--- config.mk ---
export PLATFORM = ihp-sg13g2
export DESIGN_NAME = multicycle_alu
export DESIGN_NICKNAME = d
export VERILOG_FILES = /design/src/rtl/multicycle_alu_pkg.sv /design/src/rtl/multicycle_alu_core.sv /design/src/rtl/multicycle_alu.sv
export SDC_FILE = /design/constraint.sdc
export NUM_CORES = 1
export LEC_CHECK = 0
export BUFFER_PORTS_ARGS = -buffer_cell sg13g2_buf_2
export CAP_MARGIN = 20
export CORE_MARGIN = 30
export CORE_UTILIZATION = 52
export CTS_BUF_LIST = sg13g2_buf_8
export DETAILED_ROUTE_END_ITERATION = 10
export GPL_TIMING_DRIVEN = 1
export PLACE_DENSITY = 0.7
export SLEW_MARGIN = 20
export SYNTH_ARGS = -nofsm -noshare
export SYNTH_HDL_FRONTEND = slang
export SYNTH_SLANG_ARGS = --single-unit
--- constraint.sdc ---
create_clock -name Clk -period 1.7 [get_ports Clk]
set_input_delay 0.255 -clock Clk [delete_from_list [all_inputs] [get_ports Clk]]
set_output_delay 0.255 -clock Clk [all_outputs]
set_load 0.02 [all_outputs]
--- src/rtl/multicycle_alu_pkg.sv ---
// Shared types for multicycle_alu: opcode mnemonics, FSM states and default widths.
// The MUL state exists only when MULTICYCLE_ALU_MUL_EN is defined.
package definitions;

  localparam int unsigned DEFAULT_W   = 8;
  localparam int unsigned DEFAULT_OPS = 4;

  typedef enum logic [3:0] {
    ADD = 4'd0,
    SUB = 4'd1,
    AND = 4'd2,
    OR  = 4'd3,
    XOR = 4'd4,
    NEG = 4'd5,
    GEQ = 4'd6,
    EQ  = 4'd7,
    NEQ = 4'd8,
    LSH = 4'd9,
    RSH = 4'd10,
    MUL = 4'd11,
    NOP = 4'd12
  } op_mne;

  typedef enum logic [1:0] {
    ST_IDLE,
    ST_SHIFT
`ifdef MULTICYCLE_ALU_MUL_EN
    , ST_MUL
`endif
  } state_t;

endpackage

--- src/rtl/multicycle_alu_core.sv ---
// Combinational single-cycle ALU slice: ADD..NEQ plus NOP (Out=0, Carry=0).
// Shift and MUL opcodes fall through to the NOP result here.
module alu_core
  import definitions::*;
#(
  parameter int unsigned W = DEFAULT_W
) (
  input  op_mne          op,
  input  logic [W-1:0]   a,
  input  logic [W-1:0]   b,
  output logic [W-1:0]   result,
  output logic           carry
);

  logic [W:0] sum;
  logic [W:0] diff;

  always_comb begin
    sum    = {1'b0, a} + {1'b0, b};
    diff   = {1'b0, a} + {1'b0, ~b} + {{W{1'b0}}, 1'b1};
    result = '0;
    carry  = 1'b0;
    case (op)
      ADD: begin result = sum[W-1:0];  carry = sum[W];  end
      SUB: begin result = diff[W-1:0]; carry = diff[W]; end
      AND: result = a & b;
      OR:  result = a | b;
      XOR: result = a ^ b;
      NEG: result = ~a + {{(W-1){1'b0}}, 1'b1};
      GEQ: result = {{(W-1){1'b0}}, (a >= b)};
      EQ:  result = {{(W-1){1'b0}}, (a == b)};
      NEQ: result = {{(W-1){1'b0}}, (a != b)};
      default: ;
    endcase
  end

endmodule

--- src/rtl/multicycle_alu.sv ---
// Clocked ALU with single-cycle ops, iterative shifts and an optional shift-add
// multiplier enabled by defining MULTICYCLE_ALU_MUL_EN.
module multicycle_alu
  import definitions::*;
#(
  parameter int unsigned W   = DEFAULT_W,
  parameter int unsigned Ops = DEFAULT_OPS
) (
  input  logic           Clk,
  input  logic           Reset,
  input  logic           Start,
  input  logic [W-1:0]   InputA,
  input  logic [W-1:0]   InputB,
  input  logic [Ops-1:0] OP,
  output logic [W-1:0]   Out,
  output logic           Zero,
  output logic           Parity,
  output logic           Odd,
  output logic           Carry,
  output logic           Busy,
  output logic           Done
);

  localparam int unsigned KW = $clog2(W);

  op_mne           op_mnemonic;
  op_mne           op_sel;
  state_t          state, state_next;
  logic [KW-1:0]   k;
  logic            is_shift;
  logic            go_shift;
  logic [W-1:0]    core_res;
  logic            core_c;

  logic [W-1:0]    sh;
  logic            sh_left;
  logic [W-1:0]    sh_next;
  logic            sh_bit;
  logic [KW-1:0]   cnt;

  logic            load;
  logic [W-1:0]    load_val;
  logic            load_c;

  always_comb begin
    op_mnemonic = op_mne'(OP);
    // Any opcode above MUL (including wide-Ops extensions) decodes as NOP
    op_sel      = (OP > Ops'(MUL)) ? NOP : op_mnemonic;
    k           = InputB[KW-1:0];
    is_shift    = (op_sel == LSH) || (op_sel == RSH);
    go_shift    = is_shift && (k != '0);
    sh_next     = sh_left ? {sh[W-2:0], 1'b0} : {1'b0, sh[W-1:1]};
    sh_bit      = sh_left ? sh[W-1] : sh[0];
  end

  alu_core #(.W(W)) u_core (
    .op     (op_sel),
    .a      (InputA),
    .b      (InputB),
    .result (core_res),
    .carry  (core_c)
  );

`ifdef MULTICYCLE_ALU_MUL_EN
  logic            go_mul;
  logic [2*W-1:0]  acc;
  logic [2*W-1:0]  mcand;
  logic [W-1:0]    mplier;
  logic [2*W-1:0]  prod_next;

  always_comb begin
    go_mul    = (op_sel == MUL);
    prod_next = acc + (mplier[0] ? mcand : '0);
  end

  always_ff @(posedge Clk) begin
    if (Reset) begin
      acc    <= '0;
      mcand  <= '0;
      mplier <= '0;
    end else if (state == ST_IDLE) begin
      if (Start && go_mul) begin
        acc    <= '0;
        mcand  <= {{W{1'b0}}, InputA};
        mplier <= InputB;
      end
    end else if (state == ST_MUL) begin
      acc    <= prod_next;
      mcand  <= {mcand[2*W-2:0], 1'b0};
      mplier <= {1'b0, mplier[W-1:1]};
    end
  end
`endif

  always_ff @(posedge Clk) begin
    if (Reset) state <= ST_IDLE;
    else       state <= state_next;
  end

  always_comb begin
    state_next = state;
    case (state)
      ST_IDLE: begin
        if (Start) begin
          if (go_shift) state_next = ST_SHIFT;
`ifdef MULTICYCLE_ALU_MUL_EN
          else if (go_mul) state_next = ST_MUL;
`endif
        end
      end
      ST_SHIFT: if (cnt == '0) state_next = ST_IDLE;
`ifdef MULTICYCLE_ALU_MUL_EN
      ST_MUL:   if (cnt == '0) state_next = ST_IDLE;
`endif
      default:  state_next = ST_IDLE;
    endcase
  end

  always_comb begin
    Busy   = (state != ST_IDLE);
    Zero   = ~|Out;
    Parity = ^Out;
    Odd    = Out[0];
  end

  // Single result-load path shared by every completing operation
  always_comb begin
    load     = 1'b0;
    load_val = core_res;
    load_c   = core_c;
    case (state)
      ST_IDLE: begin
        if (Start && !go_shift
`ifdef MULTICYCLE_ALU_MUL_EN
            && !go_mul
`endif
           ) begin
          load = 1'b1;
          if (is_shift) begin
            load_val = InputA;
            load_c   = 1'b0;
          end
        end
      end
      ST_SHIFT: begin
        load_val = sh_next;
        load_c   = sh_bit;
        load     = (cnt == '0);
      end
`ifdef MULTICYCLE_ALU_MUL_EN
      ST_MUL: begin
        load_val = prod_next[W-1:0];
        load_c   = |prod_next[2*W-1:W];
        load     = (cnt == '0);
      end
`endif
      default: ;
    endcase
  end

  // cnt holds the remaining iterations minus one; the op completes when it reads 0
  always_ff @(posedge Clk) begin
    if (Reset) begin
      sh      <= '0;
      sh_left <= 1'b0;
      cnt     <= '0;
      Out     <= '0;
      Carry   <= 1'b0;
      Done    <= 1'b0;
    end else begin
      Done <= load;
      if (load) begin
        Out   <= load_val;
        Carry <= load_c;
      end
      case (state)
        ST_IDLE: begin
          if (Start && go_shift) begin
            sh      <= InputA;
            sh_left <= (op_sel == LSH);
            cnt     <= k - KW'(1);
          end
`ifdef MULTICYCLE_ALU_MUL_EN
          else if (Start && go_mul) begin
            cnt <= KW'(W - 1);
          end
`endif
        end
        ST_SHIFT: begin
          sh  <= sh_next;
          cnt <= cnt - KW'(1);
        end
`ifdef MULTICYCLE_ALU_MUL_EN
        ST_MUL: cnt <= cnt - KW'(1);
`endif
        default: ;
      endcase
    end
  end

endmodule

After elaboration in Yosys (flattened, before gate mapping)
Cells that the tools add are included.
{"block": "classes", "reduce_logical": 17, "addsub": 6, "eq_ne": 17, "muxes": 21, "n_bitwise": 5, "magnitude_cmp": 2}
{"op": "case mux 8 bit (9 select lines)", "n": 1}
{"op": "two-way mux 8 bit", "n": 4}
{"op": "case mux 8 bit (2 select lines)", "n": 2}
{"op": "adder 8 x 8 -> 9 bit", "n": 2}
{"op": "equality test 4 x 3 -> 1 bit, second input constant", "n": 4}
{"op": "inverter 8 bit", "n": 2}
{"op": "equality test 4 bit, second input constant", "n": 3}
{"op": "adder 9 x 1 -> 9 bit, second input constant", "n": 1}
{"op": "adder 8 x 1 -> 8 bit, second input constant", "n": 1}
{"op": "bitwise AND 8 bit", "n": 1}
{"op": "equality test 4 x 2 -> 1 bit, second input constant", "n": 2}
{"op": "equality test 8 bit", "n": 1}
{"op": "greater-or-equal comparator 8 bit", "n": 1}
{"op": "!= test 2 bit, second input constant", "n": 4}
{"op": "!= test 8 bit", "n": 1}
{"op": "bitwise OR 8 bit", "n": 1}
{"op": "OR reduction 8 bit", "n": 1}
{"op": "XOR reduction 8 bit", "n": 1}
{"op": "bitwise XOR 8 bit", "n": 1}
{"op": "two-way mux 2 bit", "n": 3}
{"op": "case mux 1 bit (2 select lines)", "n": 3}
{"op": "case mux 3 bit (2 select lines)", "n": 1}
{"op": "subtractor 3 x 1 -> 3 bit, second input constant", "n": 2}
{"op": "equality test 4 x 1 -> 1 bit, second input constant", "n": 1}
{"op": "other kinds (16)", "n": 24}
{"block": "totals", "register_bits": 24, "out_inout_bits": 14, "input_bits": 23, "wordCells": 75}

Depth between registers and ports, before layout
Gate-level depths: netlist (run 1).
{"block": "logic_depth", "ltp_word": 9, "depth_mapped": 10}

Modules after synthesis
Synthesis (run 1) repeated with hierarchy kept, for this count alone.
{"block": "hier_totals", "hier_cells": 433, "hier_area_um2": 5370.2}
{"module": "multicycle_alu", "n_inst": 1, "seq_area_each_um2": 1126.7, "cells_per_inst": 192, "area_per_inst_um2": 2806.9}
{"module": "alu_core", "n_inst": 1, "seq_area_each_um2": 0.0, "cells_per_inst": 241, "area_per_inst_um2": 2563.4}

Worst setup path before layout (run 1)
OpenSTA, ideal clock, no wires.
{"block": "synth_timing", "path_type": "input to register", "from": "input InputA[0]", "to": "register Out[5]", "setup_slack_ps": 261, "stages": 8, "n_path_buf": 1, "t_arrival_ps": 1301, "required_ps": 1562, "setup_ps": 138, "path_cell_list": "buf_16 nand2b_2 a221oi_1 nor3_2 a221oi_1 a21o_1 a221oi_1 a221oi_1"}
{"block": "synth_via", "elab_chain_cells": 6, "word_cells_on_any_way": 9, "classes_between": "add/sub: 4; mux: 4; bitwise: 1"}
{"element": "from (decl)", "line": "multicycle_alu.sv:12", "rtl": "input logic [W-1:0] InputA,"}
{"element": "adder 8 x 8 -> 9 bit or inverter 8 bit (tied branches)", "line": "multicycle_alu_core.sv:20, multicycle_alu_core.sv:29"}
{"element": "adder 9 x 1 -> 9 bit or adder 8 x 1 -> 8 bit (tied branches)", "line": "multicycle_alu_core.sv:20, multicycle_alu_core.sv:29"}
{"element": "case mux 8 bit (9 select lines) (*)", "line": "multicycle_alu_core.sv:23", "rtl": "case (op)"}
{"element": "two-way mux 8 bit", "line": "multicycle_alu.sv:139", "rtl": "if (is_shift) begin"}
{"element": "two-way mux 8 bit", "line": "multicycle_alu.sv:133", "rtl": "if (Start && !go_shift"}
{"element": "case mux 8 bit (2 select lines) (*)", "line": "multicycle_alu.sv:131", "rtl": "case (state)"}
{"element": "to (signal assigned)", "line": "multicycle_alu.sv:173", "rtl": "Out <= load_val;"}
{"element": "to (decl)", "line": "multicycle_alu.sv:15", "rtl": "output logic [W-1:0] Out,"}
Mark *: on every way between the ends. The rest lies on a longest branch, timed or not.
A chain may end at the register's enable or synchronous reset.

Worst setup path in the final report (run 1)
{"block": "layout_timing", "from": "register state[0]", "to": "register Carry"}
{"block": "layout_via", "elab_chain_cells": 2, "word_cells_on_any_way": 4, "classes_between": "eq/ne: 1; mux: 2; reduce/logical: 1"}
{"element": "from (decl)", "line": "multicycle_alu.sv:28", "rtl": "state_t state, state_next;"}
{"element": "from (signal assigned)", "line": "multicycle_alu.sv:97", "rtl": "else state <= state_next;"}
{"element": "equality test 2 x 1 -> 1 bit or zero test 2 bit (tied branches)", "line": "multicycle_alu.sv:131"}
{"element": "case mux 1 bit (2 select lines)", "line": "multicycle_alu.sv:131"}
{"element": "to (signal assigned)", "line": "multicycle_alu.sv:174", "rtl": "Carry <= load_c;"}
{"element": "to (decl)", "line": "multicycle_alu.sv:19", "rtl": "output logic Carry,"}
Parallel ways exist; a longest one is shown, timed or not.

==> flow_summary_export.csv, run 1 <==
group,metric,value,unit
critical_path,startpoint_types,"flip-flop",
critical_path,path_cells,"inv_2 > nor4_2 > a21o_1 > buf_1 > o21ai_1 > nor2_1 > nand4_1 > nand3_1",
drt,route.antenna.remaining_nets,0,
clock_tree,cts_max_level,2,
critical_path,critical_path.n_buffers_inverters,2,
critical_path,timing.critical_path.to_type,"flip-flop",
timing,setup_viol_count_final,0,
finish,fillerInstances,591,
grt,global_route_wire_length_before_repair,19650,µm
clock_tree,cts_tree,"built",
clock_tree,clock_net_sink_count,23,
clock_tree,numCtsBuffers,5,
finish,syn2layout_area_growth,10.58,%
drt,detailroute.via_count,3226,
critical_path,crit-reg2reg-launch,"state[0]$_SDFFE_PP0P_",
die,fp.coreArea,0.009718,mm²
critical_path,required,1730,ps
timing,timing.slew.headroom,0.8629,
critical_path,critPathSlowestCell,"nor4_2",
timing,clock_tree_skew_after_final_layout,3.377,ps
drt,wl_metal4,624,µm
critical_path,critical_path_cell_count,8,
grt,maximum_number_of_pins_on_one_net_before_global_route_repair,9,
die,dieHeight,159.3,µm
timing,timing.final.crit_period,1518,ps
finish,ant_diodes,0,
finish,layout-drive-gt1-share,0.09960,
finish,layout.nets,526,
critical_path,critical_path.max_stage_delay,340,ps
worst_hold_path,worstHoldEndpoint,"sh[6]$_SDFFE_PP0P_",
finish,multi_input_area,0.003444,mm²
drt,detailedRoute.firstIterationViolations,231,
finish,final_area,0.005670,mm²
finish,layout.cells.most_common_list,"nor2_1 (50), o21ai_1 (47), buf_1 (47)",
drt,highest_layer,"Metal4",
drt,drc_errors,0,
flow_run,cap_viol_max_count,0,
die,die_w,159.3,µm
worst_hold_path,launch_instance_of_the_worst_min_delay_path,"sh[6]$_SDFFE_PP0P_",
logic_synthesis,dominantRegCellSynth,"dfrbpq_1",
die,io_pins,37,
grt,number_of_antenna_violations_at_the_first_check_in_global_routing,0,
drt,routed_wirelength,12370,µm
logic_synthesis,synth.ff_latch_count,23,
critical_path,worstPathMaxFanout,8,
timing,setup_total_negative_slack,0,ps
drt,drt-wirelength-per-cell,24.65,µm
clock_tree,clock-root-buffer,"buf_8",
die,tap_cells,0,
worst_hold_path,worst_hold_path.num_cells,2,
logic_synthesis,syn-cell-area,0.005127,mm²
timing,post-route-period-util,0.8930,
logic_synthesis,netlist_instances,431,
clock_tree,clockBufferDepth,2,
clock_tree,post-cts-setup-buffer-count,0,
critical_path,regToRegEndpoint,"Carry$_SDFFE_PP0P_",
timing,tightest_slew,343.8,ps
logic_synthesis,ys_warns,1,
die,initial_core_util,0.5276,
critical_path,critical_path_class,"flip-flop to flip-flop",
critical_path,worst-r2r-cell-count,8,
critical_path,cpLargestDelayFamily,"simple AND/OR/NAND/NOR gates",
grt,track_usage,0.06461,
grt,remaining_global_route_overflow,0,
timing,hold_viol,0,
status,run_status,"finished, final reports clean",
placed_design,hpwlAfterDp,10290,µm
placed_design,post_dp_cell_area,0.005547,mm²
drt,first_pass_iters,4,
worst_hold_path,hold_class,"flip-flop to flip-flop",
die,num_rows,26,
pwr,powerDensity,284.3,mW/mm²
placed_design,globalplace.congestion,0.5165,
placed_design,buffer_ports.inserted,36,
drt,route.layer.metal2.wl,6241,µm
timing,clock.fmax,0.6587,GHz
clock_tree,holdBufCountCts,0,
timing,report.final.slew_viol_count,0,
timing,fanout_violations,0,
pwr,cell_leakage_power,0.2696,µW
pwr,vdd_drop_max,7120,µV
logic_synthesis,syn_area_cell,11.90,µm²
finish,layout_commonest_cell,"nor2_1",
drt,vias_per_cell,6.426,
drt,metal3_length,5507,µm
logic_synthesis,synthDistinctLibCells,34,
clock_tree,cts-resized-gates,0,
clock_tree,clk_latency,150,ps
timing,setup_repair_after_global_routing_missed_its_margin,"no",
die,design.die.area,0.02538,mm²
logic_synthesis,share_of_synthesized_area_occupied_by_flip_flops_and_latches,0.2198,
critical_path,crit_arrival,1540,ps
critical_path,setup.reg_to_reg.worst_slack,180,ps
grt,first_global_vias,3084,
clock_tree,clk_pin_slew_worst_paths,30,ps
finish,layout.area.seq,0.001127,mm²
[cell families after synthesis]
family	Yosys count	synth area share
buffers and inverters	65	0.1072
multiplexers	5	0.01769
XOR/XNOR	25	0.07078
AND/OR/NAND/NOR	195	0.3472
AO/OA/AOI/OAI	117	0.2360
other	1	0.001416
flip-flops	23	0.2198
[synthesized netlist by cell type (all sizes together) (5+ instances only)]
master  instances  area share
nor2           50       0.071
o21ai          47       0.083
buf            41       0.081
a21oi          35       0.062
nand2          35       0.050
inv            24       0.026
dfrbpq         23        0.22
xnor2          21       0.059
nor3           20       0.038
a221oi         19       0.054
nand3          17       0.030
nand2b         14       0.026
nor4           13       0.036
and2           11       0.019
a21o            9       0.022
a22oi           7       0.015
or2             7       0.012
or3             7       0.017
nand4           6       0.013
nor2b           6       0.011
mux2            5       0.018
or4             5       0.014
[metrics by stage]
stage / utilization / total power [µW] / cells / worst slack (ps) / hold WS [ps]
2_1_floorplan: - / 1129 / 453 / 260.8 / 291.0
3_3_place_gp: 0.5708 / 1252 / 496 / 82.82 / 312.2
3_5_place_dp: 0.5708 / 1258 / 496 / 75.05 / 318.3
4_1_cts: 0.5835 / 1616 / 502 / 198.2 / 325.5
5_1_grt: 0.5835 / 1684 / 502 / 52.70 / 349.1
6_report: 0.5835 / 1612 / 502 / 181.8 / 326.3
[worst max-delay path by stage]
| stage | start | endpoint |
|---|---|---|
| final | state[0]$_SDFFE_PP0P_ | Carry$_SDFFE_PP0P_ |
| after global routing | state[0]$_SDFFE_PP0P_ | Out[7]$_SDFFE_PP0P_ |
| after CTS | state[0]$_SDFFE_PP0P_ | Out[7]$_SDFFE_PP0P_ |
| after detailed placement | InputA[0] | Out[5]$_SDFFE_PP0P_ |
| after global placement | InputA[0] | Out[5]$_SDFFE_PP0P_ |
| after floorplan | InputA[0] | Out[5]$_SDFFE_PP0P_ |
[routing by layer]
metal | vias to the layer above | track usage
Metal1 | 1644 | -
Metal2 | 1446 | 0.1616
Metal3 | 136 | 0.1013
Metal4 | 0 | 0.002624
Metal5 | - | 0
[final cells by class]
cell class,instances,area share
Clock inverter,1,0.0009600
Timing Repair Buffer,84,0.1194
Inverter,24,0.02336
Sequential cell,23,0.1987
Tie cell,23,0.02944
Clock buffer,5,0.02080
Multi-Input combinational cell,342,0.6074
[sequential cells by signal (all words and copies together) (netlist names)]
register	count
Out	8
sh	8
cnt	3
Carry	1
Done	1
sh_left	1
state	1
[power breakdown]
| group | internal, µW | switching (µW) | total (µW) |
|---|---|---|---|
| Combinational | 180 | 281 | 461 |
| Sequential | 774 | 21.1 | 795 |
| Clock | 219 | 137 | 356 |
[worst min-delay path, stage by stage (launching register included)]
cell and delay (ps):
dfrbpq_1 190, a21oi_1 80, nor2_1 30
Power figures use the tool's default switching activity.
==> run 2: changes to the inputs <==
--- a/config.mk
+++ b/config.mk
@@ -16,4 +16,5 @@
 export SLEW_MARGIN = 20
 export SYNTH_ARGS = -nofsm -noshare
 export SYNTH_HDL_FRONTEND = slang
+export SYNTH_HIERARCHICAL = 1
 export SYNTH_SLANG_ARGS = --single-unit
==> constraint.sdc (replaced) <==
create_clock -name Clk -period 1.7 [get_ports Clk]
set_input_delay 0.085 -clock Clk [delete_from_list [all_inputs] [get_ports Clk]]
set_output_delay 0.085 -clock Clk [all_outputs]
set_load 0.02 [all_outputs]
==> flow_summary_export.csv, run 2 <==
group,metric,value,unit
die,dieHeight,161.6,µm
pwr,vdd_drop_max,3564,µV
die,num_rows,26,
critical_path,worstPathMaxFanout,8,
finish,largest_registers,"Out (8), sh (8), cnt (3)",
clock_tree,numCtsBuffers,5,
drt,route.antenna.remaining_nets,0,
finish,layout.cells.most_common_list,"nand2_1 (53), buf_1 (46), o21ai_1 (41)",
critical_path,path_cells,"buf_2 > nand2_1 > and2_1 > buf_8 > buf_1 > o21ai_1 > o21ai_1 > a22oi_1 > nor2_1 > a221oi_1 > nand4_1 > or3_2 > o21ai_1 > o21ai_1",
drt,routed_wirelength,11970,µm
drt,metal3_length,4902,µm
finish,layout.nets,537,
critical_path,crit_arrival,1530,ps
logic_synthesis,post_synth_xor_area_fraction,0.08649,
timing,setup_viol_count_final,0,
timing,post-route-period-util,0.8878,
critical_path,setup.reg_to_reg.worst_slack,420,ps
logic_synthesis,synthDominantCellAreaShare,0.2098,
logic_synthesis,simple_gate_area_share_of_the_yosys_netlist,0.3581,
flow_run,cap_viol_max_count,0,
pwr,cell_leakage_power,0.2720,µW
drt,detailroute.via_count,3160,
logic_synthesis,dominantRegCellSynth,"dfrbpq_1",
logic_synthesis,synth_common_cells,"nand2_1 (53), o21ai_1 (41), a21oi_1 (27), nor2_1 (27), dfrbpq_1 (23)",
logic_synthesis,netlist_instances,433,
logic_synthesis,syn_area_cell,12.40,µm²
status,run_status,"finished, final reports clean",
worst_hold_path,hold_class,"input port to flip-flop",
timing,setup_total_negative_slack,0,ps
logic_synthesis,syn-cell-area,0.005371,mm²
logic_synthesis,synth.ff_latch_count,23,
timing,timing.slew.headroom,0.8467,
clock_tree,clockBufferDepth,2,
die,design.die.area,0.02612,mm²
logic_synthesis,compound_cell_area_share_of_the_yosys_netlist,0.1996,
logic_synthesis,netlist_top_cells_area,"dfrbpq_1 (21%), nand2_1 (7.2%), o21ai_1 (6.9%)",
finish,ant_diodes,0,
clock_tree,clock-root-buffer,"buf_8",
logic_synthesis,synth.mux.area_fraction,0.03852,
finish,layout-drive-gt1-share,0.1170,
clock_tree,cts_tree,"built",
timing,report.final.slew_viol_count,0,
critical_path,critPathSlowestCell,"or3_2",
pwr,total_power,1637,µW
placed_design,globalplace.congestion,0.5043,
drt,first_pass_iters,4,
clock_tree,clk_pin_slew_worst_paths,30,ps
die,initial_core_util,0.5396,
clock_tree,clock_net_sink_count,23,
logic_synthesis,synth_comb_area_leader,"simple AND/OR/NAND/NOR gates",
logic_synthesis,synthDistinctLibCells,39,
timing,fanout_violations,0,
placed_design,buffer_ports.inserted,36,
clock_tree,clk_latency,140,ps
clock_tree,cts-resized-gates,0,
timing,timing.final.crit_period,1509,ps
finish,fillerInstances,602,
critical_path,timing.critical_path.to_type,"flip-flop",
finish,postLayoutCoreUtil,0.5922,
logic_synthesis,synth_top_cell_by_area,"dfrbpq_1",
logic_synthesis,ys_warns,4,
drt,route.layer.metal2.wl,6628,µm
clock_tree,cts_max_level,2,
pwr,powerDensity,277.7,mW/mm²
critical_path,required,1720,ps
critical_path,crit_path_frequent_cell,"o21ai_1",
timing,setup_repair_after_global_routing_missed_its_margin,"no",
clock_tree,holdBufCountCts,0,
die,io_pins,37,
placed_design,hpwlAfterDp,9960,µm
timing,clock.fmax,0.6626,GHz
critical_path,critical_path.n_buffers_inverters,3,
grt,first_global_vias,3082,
critical_path,cpLargestDelayFamily,"simple AND/OR/NAND/NOR gates",
timing,hold_viol,0,
critical_path,critical_path_class,"input port to flip-flop",
grt,number_of_antenna_violations_at_the_first_check_in_global_routing,0,
grt,maximum_number_of_pins_on_one_net_before_global_route_repair,9,
critical_path,startpoint_types,"input port",
finish,layout_commonest_cell,"nand2_1",
drt,detailedRoute.firstIterationViolations,210,
grt,track_usage,0.06055,
die,tap_cells,0,
clock_tree,post-cts-setup-buffer-count,0,
die,fp.coreArea,0.009954,mm²
drt,wl_metal4,442,µm
critical_path,critical_path.max_stage_delay,210,ps
grt,remaining_global_route_overflow,0,
drt,drt-wirelength-per-cell,23.34,µm
die,die_w,161.6,µm
drt,highest_layer,"Metal4",
logic_synthesis,synth.most_common_cell,"nand2_1",
logic_synthesis,share_of_synthesized_area_occupied_by_flip_flops_and_latches,0.2098,
timing,clock_tree_skew_after_final_layout,1.873,ps
drt,vias_per_cell,6.160,
finish,syn2layout_area_growth,9.764,%
drt,drc_errors,0,
timing,tightest_slew,384.4,ps
grt,global_route_wire_length_before_repair,18920,µm
-- run 2: cell count changes in the layout (fill, tap and decap cells not counted), sizes merged, moves of 4 or more --
cell	before	now
a21oi	35	27
nor2	50	27
nor4	13	6
nand3b	2	10
nor3	20	13
nand2b	14	19
o21ai	47	41
nor2b	6	16
xor2	4	13
inv	25	21
mux2	5	11
and2	11	16
nand2	35	54
-- run 2: where the power goes --
group	switching [µW]	internal, µW	total, µW
clock network	131	218	349
registers	19.6	776	796
logic	282	210	492
total	433	1200	1640
-- run 2: per-stage QoR --
step	instance area, µm²	worst slack (ps)	hold WS (ps)	std cells
floorplan	5530	297.6	213.1	455
global placement	5772	84.92	296.1	507
detailed placement	5772	74.83	303.4	507
CTS	5895	220.4	198.5	513
global route	5895	57.05	207.4	513
finish	5895	190.8	207.8	513
-- run 2: routing by layer --
layer,up-vias,GRT usage
Metal1,1667,-
Metal2,1423,0.1629
Metal3,70,0.08790
Metal4,0,0
Metal5,-,0
-- run 2: layout make-up --
type | instances | area (µm²) | area share
clock inverter | 1 | 5.443 | 0.0009234
timing repair buffer | 85 | 702.2 | 0.1191
sequential | 23 | 1127 | 0.1911
multi-input combinational | 356 | 3667 | 0.6220
clock buffer | 5 | 117.9 | 0.02001
inverter | 20 | 108.9 | 0.01847
tie | 23 | 166.9 | 0.02832
-- run 2: logic make-up (layout without fill, tap and decap cells) --
group                     after synthesis  after routing
and+or+nand+nor                       210            210
AOI/OAI and AO/OA                     103            103
buffers and inverters                  53            111
xor gates and xnor gates               32             32
DFF                                    23             23
muxes                                  11             11
other                                   1             23
-- run 2: tightest hold or removal path, delay by kind of cell --
family	cells	cell delay, ps
AND/OR/NAND/NOR	2	90
buffers and inverters	1	70
AO/OA/AOI/OAI	1	60
-- run 2: path summary, 6_finish.rpt --
check        cells past startpoint              endpoint             startpoint
max                             14   Out[6]$_SDFFE_PP0P_                  OP[2]
min                              4  sh_left$_SDFFE_PP0P_                  OP[1]
max reg2reg                      6   Out[7]$_SDFFE_PP0P_  state[0]$_SDFFE_PP0P_
min reg2reg                      2    sh[4]$_SDFFE_PP0P_     sh[4]$_SDFFE_PP0P_
==> run 3: changes to the inputs <==
--- a/config.mk
+++ b/config.mk
@@ -16,5 +16,4 @@
 export SLEW_MARGIN = 20
 export SYNTH_ARGS = -nofsm -noshare
 export SYNTH_HDL_FRONTEND = slang
-export SYNTH_HIERARCHICAL = 1
 export SYNTH_SLANG_ARGS = --single-unit
==> flow_summary_export.csv, run 3 (synthesis gave the netlist of run 1 again) <==
group,metric,value,unit
status,run_status,"finished, final reports clean",
clock_tree,clk_pin_slew_worst_paths,30,ps
drt,route.antenna.remaining_nets,0,
grt,global_route_wire_length_before_repair,19650,µm
pwr,cell_leakage_power,0.2725,µW
critical_path,path_cells,"inv_2 > nor4_2 > a21o_1 > o21ai_1 > or4_1 > o21ai_1 > nand3_1",
clock_tree,numCtsBuffers,5,
finish,layout_commonest_cell,"nor2_1",
pwr,powerDensity,288.1,mW/mm²
die,fp.coreArea,0.009718,mm²
finish,layout-drive-gt1-share,0.1014,
drt,routed_wirelength,12440,µm
clock_tree,cts_tree,"built",
clock_tree,post-cts-setup-buffer-count,0,
critical_path,critPathSlowestCell,"nor4_2",
timing,tightest_slew,395.3,ps
critical_path,worst-r2r-cell-count,7,
critical_path,timing.critical_path.to_type,"flip-flop",
critical_path,regToRegEndpoint,"Out[7]$_SDFFE_PP0P_",
worst_hold_path,launch_instance_of_the_worst_min_delay_path,"Reset",
grt,track_usage,0.06473,
critical_path,cpLargestDelayFamily,"simple AND/OR/NAND/NOR gates",
drt,vias_per_cell,6.578,
placed_design,buffer_ports.inserted,36,
drt,detailedRoute.firstIterationViolations,191,
pwr,vdd_drop_max,3965,µV
placed_design,globalplace.congestion,0.5075,
critical_path,crit-reg2reg-launch,"state[0]$_SDFFE_PP0P_",
die,io_pins,37,
grt,first_global_vias,3123,
critical_path,worstPathMaxFanout,8,
die,dieHeight,159.3,µm
die,num_rows,26,
grt,maximum_number_of_pins_on_one_net_before_global_route_repair,9,
drt,drc_errors,0,
clock_tree,clock_net_sink_count,23,
worst_hold_path,hold_class,"input port to flip-flop",
flow_run,cap_viol_max_count,0,
critical_path,crit_arrival,1460,ps
worst_hold_path,worst_hold_path.num_cells,2,
timing,fanout_violations,0,
critical_path,required,1710,ps
timing,setup_repair_after_global_routing_missed_its_margin,"no",
timing,setup_total_negative_slack,0,ps
timing,post-route-period-util,0.8534,
grt,remaining_global_route_overflow,0,
clock_tree,holdBufCountCts,0,
timing,smallest_hold_slack,111.4,ps
critical_path,critical_path.n_buffers_inverters,1,
timing,clock_tree_skew_after_final_layout,1.678,ps
placed_design,hpwlAfterDp,10280,µm
critical_path,critical_path.max_stage_delay,290,ps
timing,hold_viol,0,
timing,timing.final.crit_period,1451,ps
die,die_w,159.3,µm
clock_tree,cts_max_level,2,
die,tap_cells,0,
drt,drt-wirelength-per-cell,25.23,µm
critical_path,startpoint_types,"flip-flop",
finish,syn2layout_area_growth,9.306,%
finish,largest_registers,"Out (8), sh (8), cnt (3)",
timing,setup_viol_count_final,0,
die,design.die.area,0.02538,mm²
drt,first_pass_iters,4,
clock_tree,clk_latency,140,ps
clock_tree,cts-resized-gates,0,
grt,number_of_antenna_violations_at_the_first_check_in_global_routing,0,
clock_tree,clockBufferDepth,2,
drt,detailroute.via_count,3243,
finish,fillerInstances,590,
finish,layout.cells.most_common_list,"nor2_1 (50), o21ai_1 (47), buf_1 (38)",
finish,layout.nets,517,
worst_hold_path,worstHoldEndpoint,"Out[2]$_SDFFE_PP0P_",
timing,report.final.slew_viol_count,0,
clock_tree,clock-root-buffer,"buf_8",
critical_path,crit_path_frequent_cell,"o21ai_1",
die,initial_core_util,0.5276,
critical_path,setup.reg_to_reg.worst_slack,250,ps
critical_path,critical_path_class,"flip-flop to flip-flop",
timing,timing.slew.headroom,0.8423,
timing,clock.fmax,0.6892,GHz
finish,ant_diodes,0,
-- run 3: cell types whose count changed in the layout (fill, tap and decap cells not counted), sizes merged, moves of 7 or more --
cell / change
nor2: +23
nand2: -19
buf: -10
nor2b: -10
xor2: -9
a21oi: +8
nand3b: -8
nor3: +7
nor4: +7
-- run 3: worst max path at each step --
stage,start,cells past startpoint,slack (ps),endpoint
floorplan,state[0]$_SDFFE_PP0P_,9,340,Out[7]$_SDFFE_PP0P_
global placement,InputA[0],9,200,Out[5]$_SDFFE_PP0P_
detailed placement,InputA[0],9,170,Out[3]$_SDFFE_PP0P_
CTS,state[0]$_SDFFE_PP0P_,7,270,Out[7]$_SDFFE_PP0P_
global route,state[0]$_SDFFE_PP0P_,7,180,Out[7]$_SDFFE_PP0P_
finish,state[0]$_SDFFE_PP0P_,7,250,Out[7]$_SDFFE_PP0P_
-- run 3: cell type report --
cell class                 count  area [µm²]  area share
clock buffer                   5       117.9     0.02104
inverter                      24       132.5     0.02363
clock inverter                 1       5.443   0.0009712
timing repair buffer          75       611.5      0.1091
tie                           23       166.9     0.02978
sequential                    23        1127      0.2010
multi-input combinational    342        3444      0.6144
-- run 3: worst reg2reg max path, stage by stage (launching register included) --
cell,delay [ps]
dfrbpq_1,200
inv_2,90
nor4_2,290
a21o_1,240
o21ai_1,90
or4_1,220
o21ai_1,100
nand3_1,90
-- run 3: metrics by stage --
| stage | area [µm²] | worst slack (ps) | util | cells | total power (µW) |
|---|---|---|---|---|---|
| after global placement | 5481 | 196.1 | 0.5640 | 487 | 1246 |
| after detailed placement | 5481 | 165.5 | 0.5640 | 487 | 1253 |
| after CTS | 5605 | 273.3 | 0.5767 | 493 | 1617 |
| after global routing | 5605 | 176.1 | 0.5767 | 493 | 1684 |
| final | 5605 | 249.1 | 0.5767 | 493 | 1615 |
| after floorplan | 5287 | 336.8 | - | 453 | 1129 |
-- run 3: metal layers --
metal	track usage	wire, µm	up-vias
Metal3	0.1050	5591	137
Metal5	0	32	-
Metal1	-	-	1625
Metal2	0.1600	6124	1479
Metal4	0	691	2
-- run 3: power by group --
part / total [µW] / switching [µW] / internal, µW
clock: 360 / 141 / 219
sequential: 796 / 21.8 / 774
combinational: 459 / 283 / 176
total: 1610 / 446 / 1170
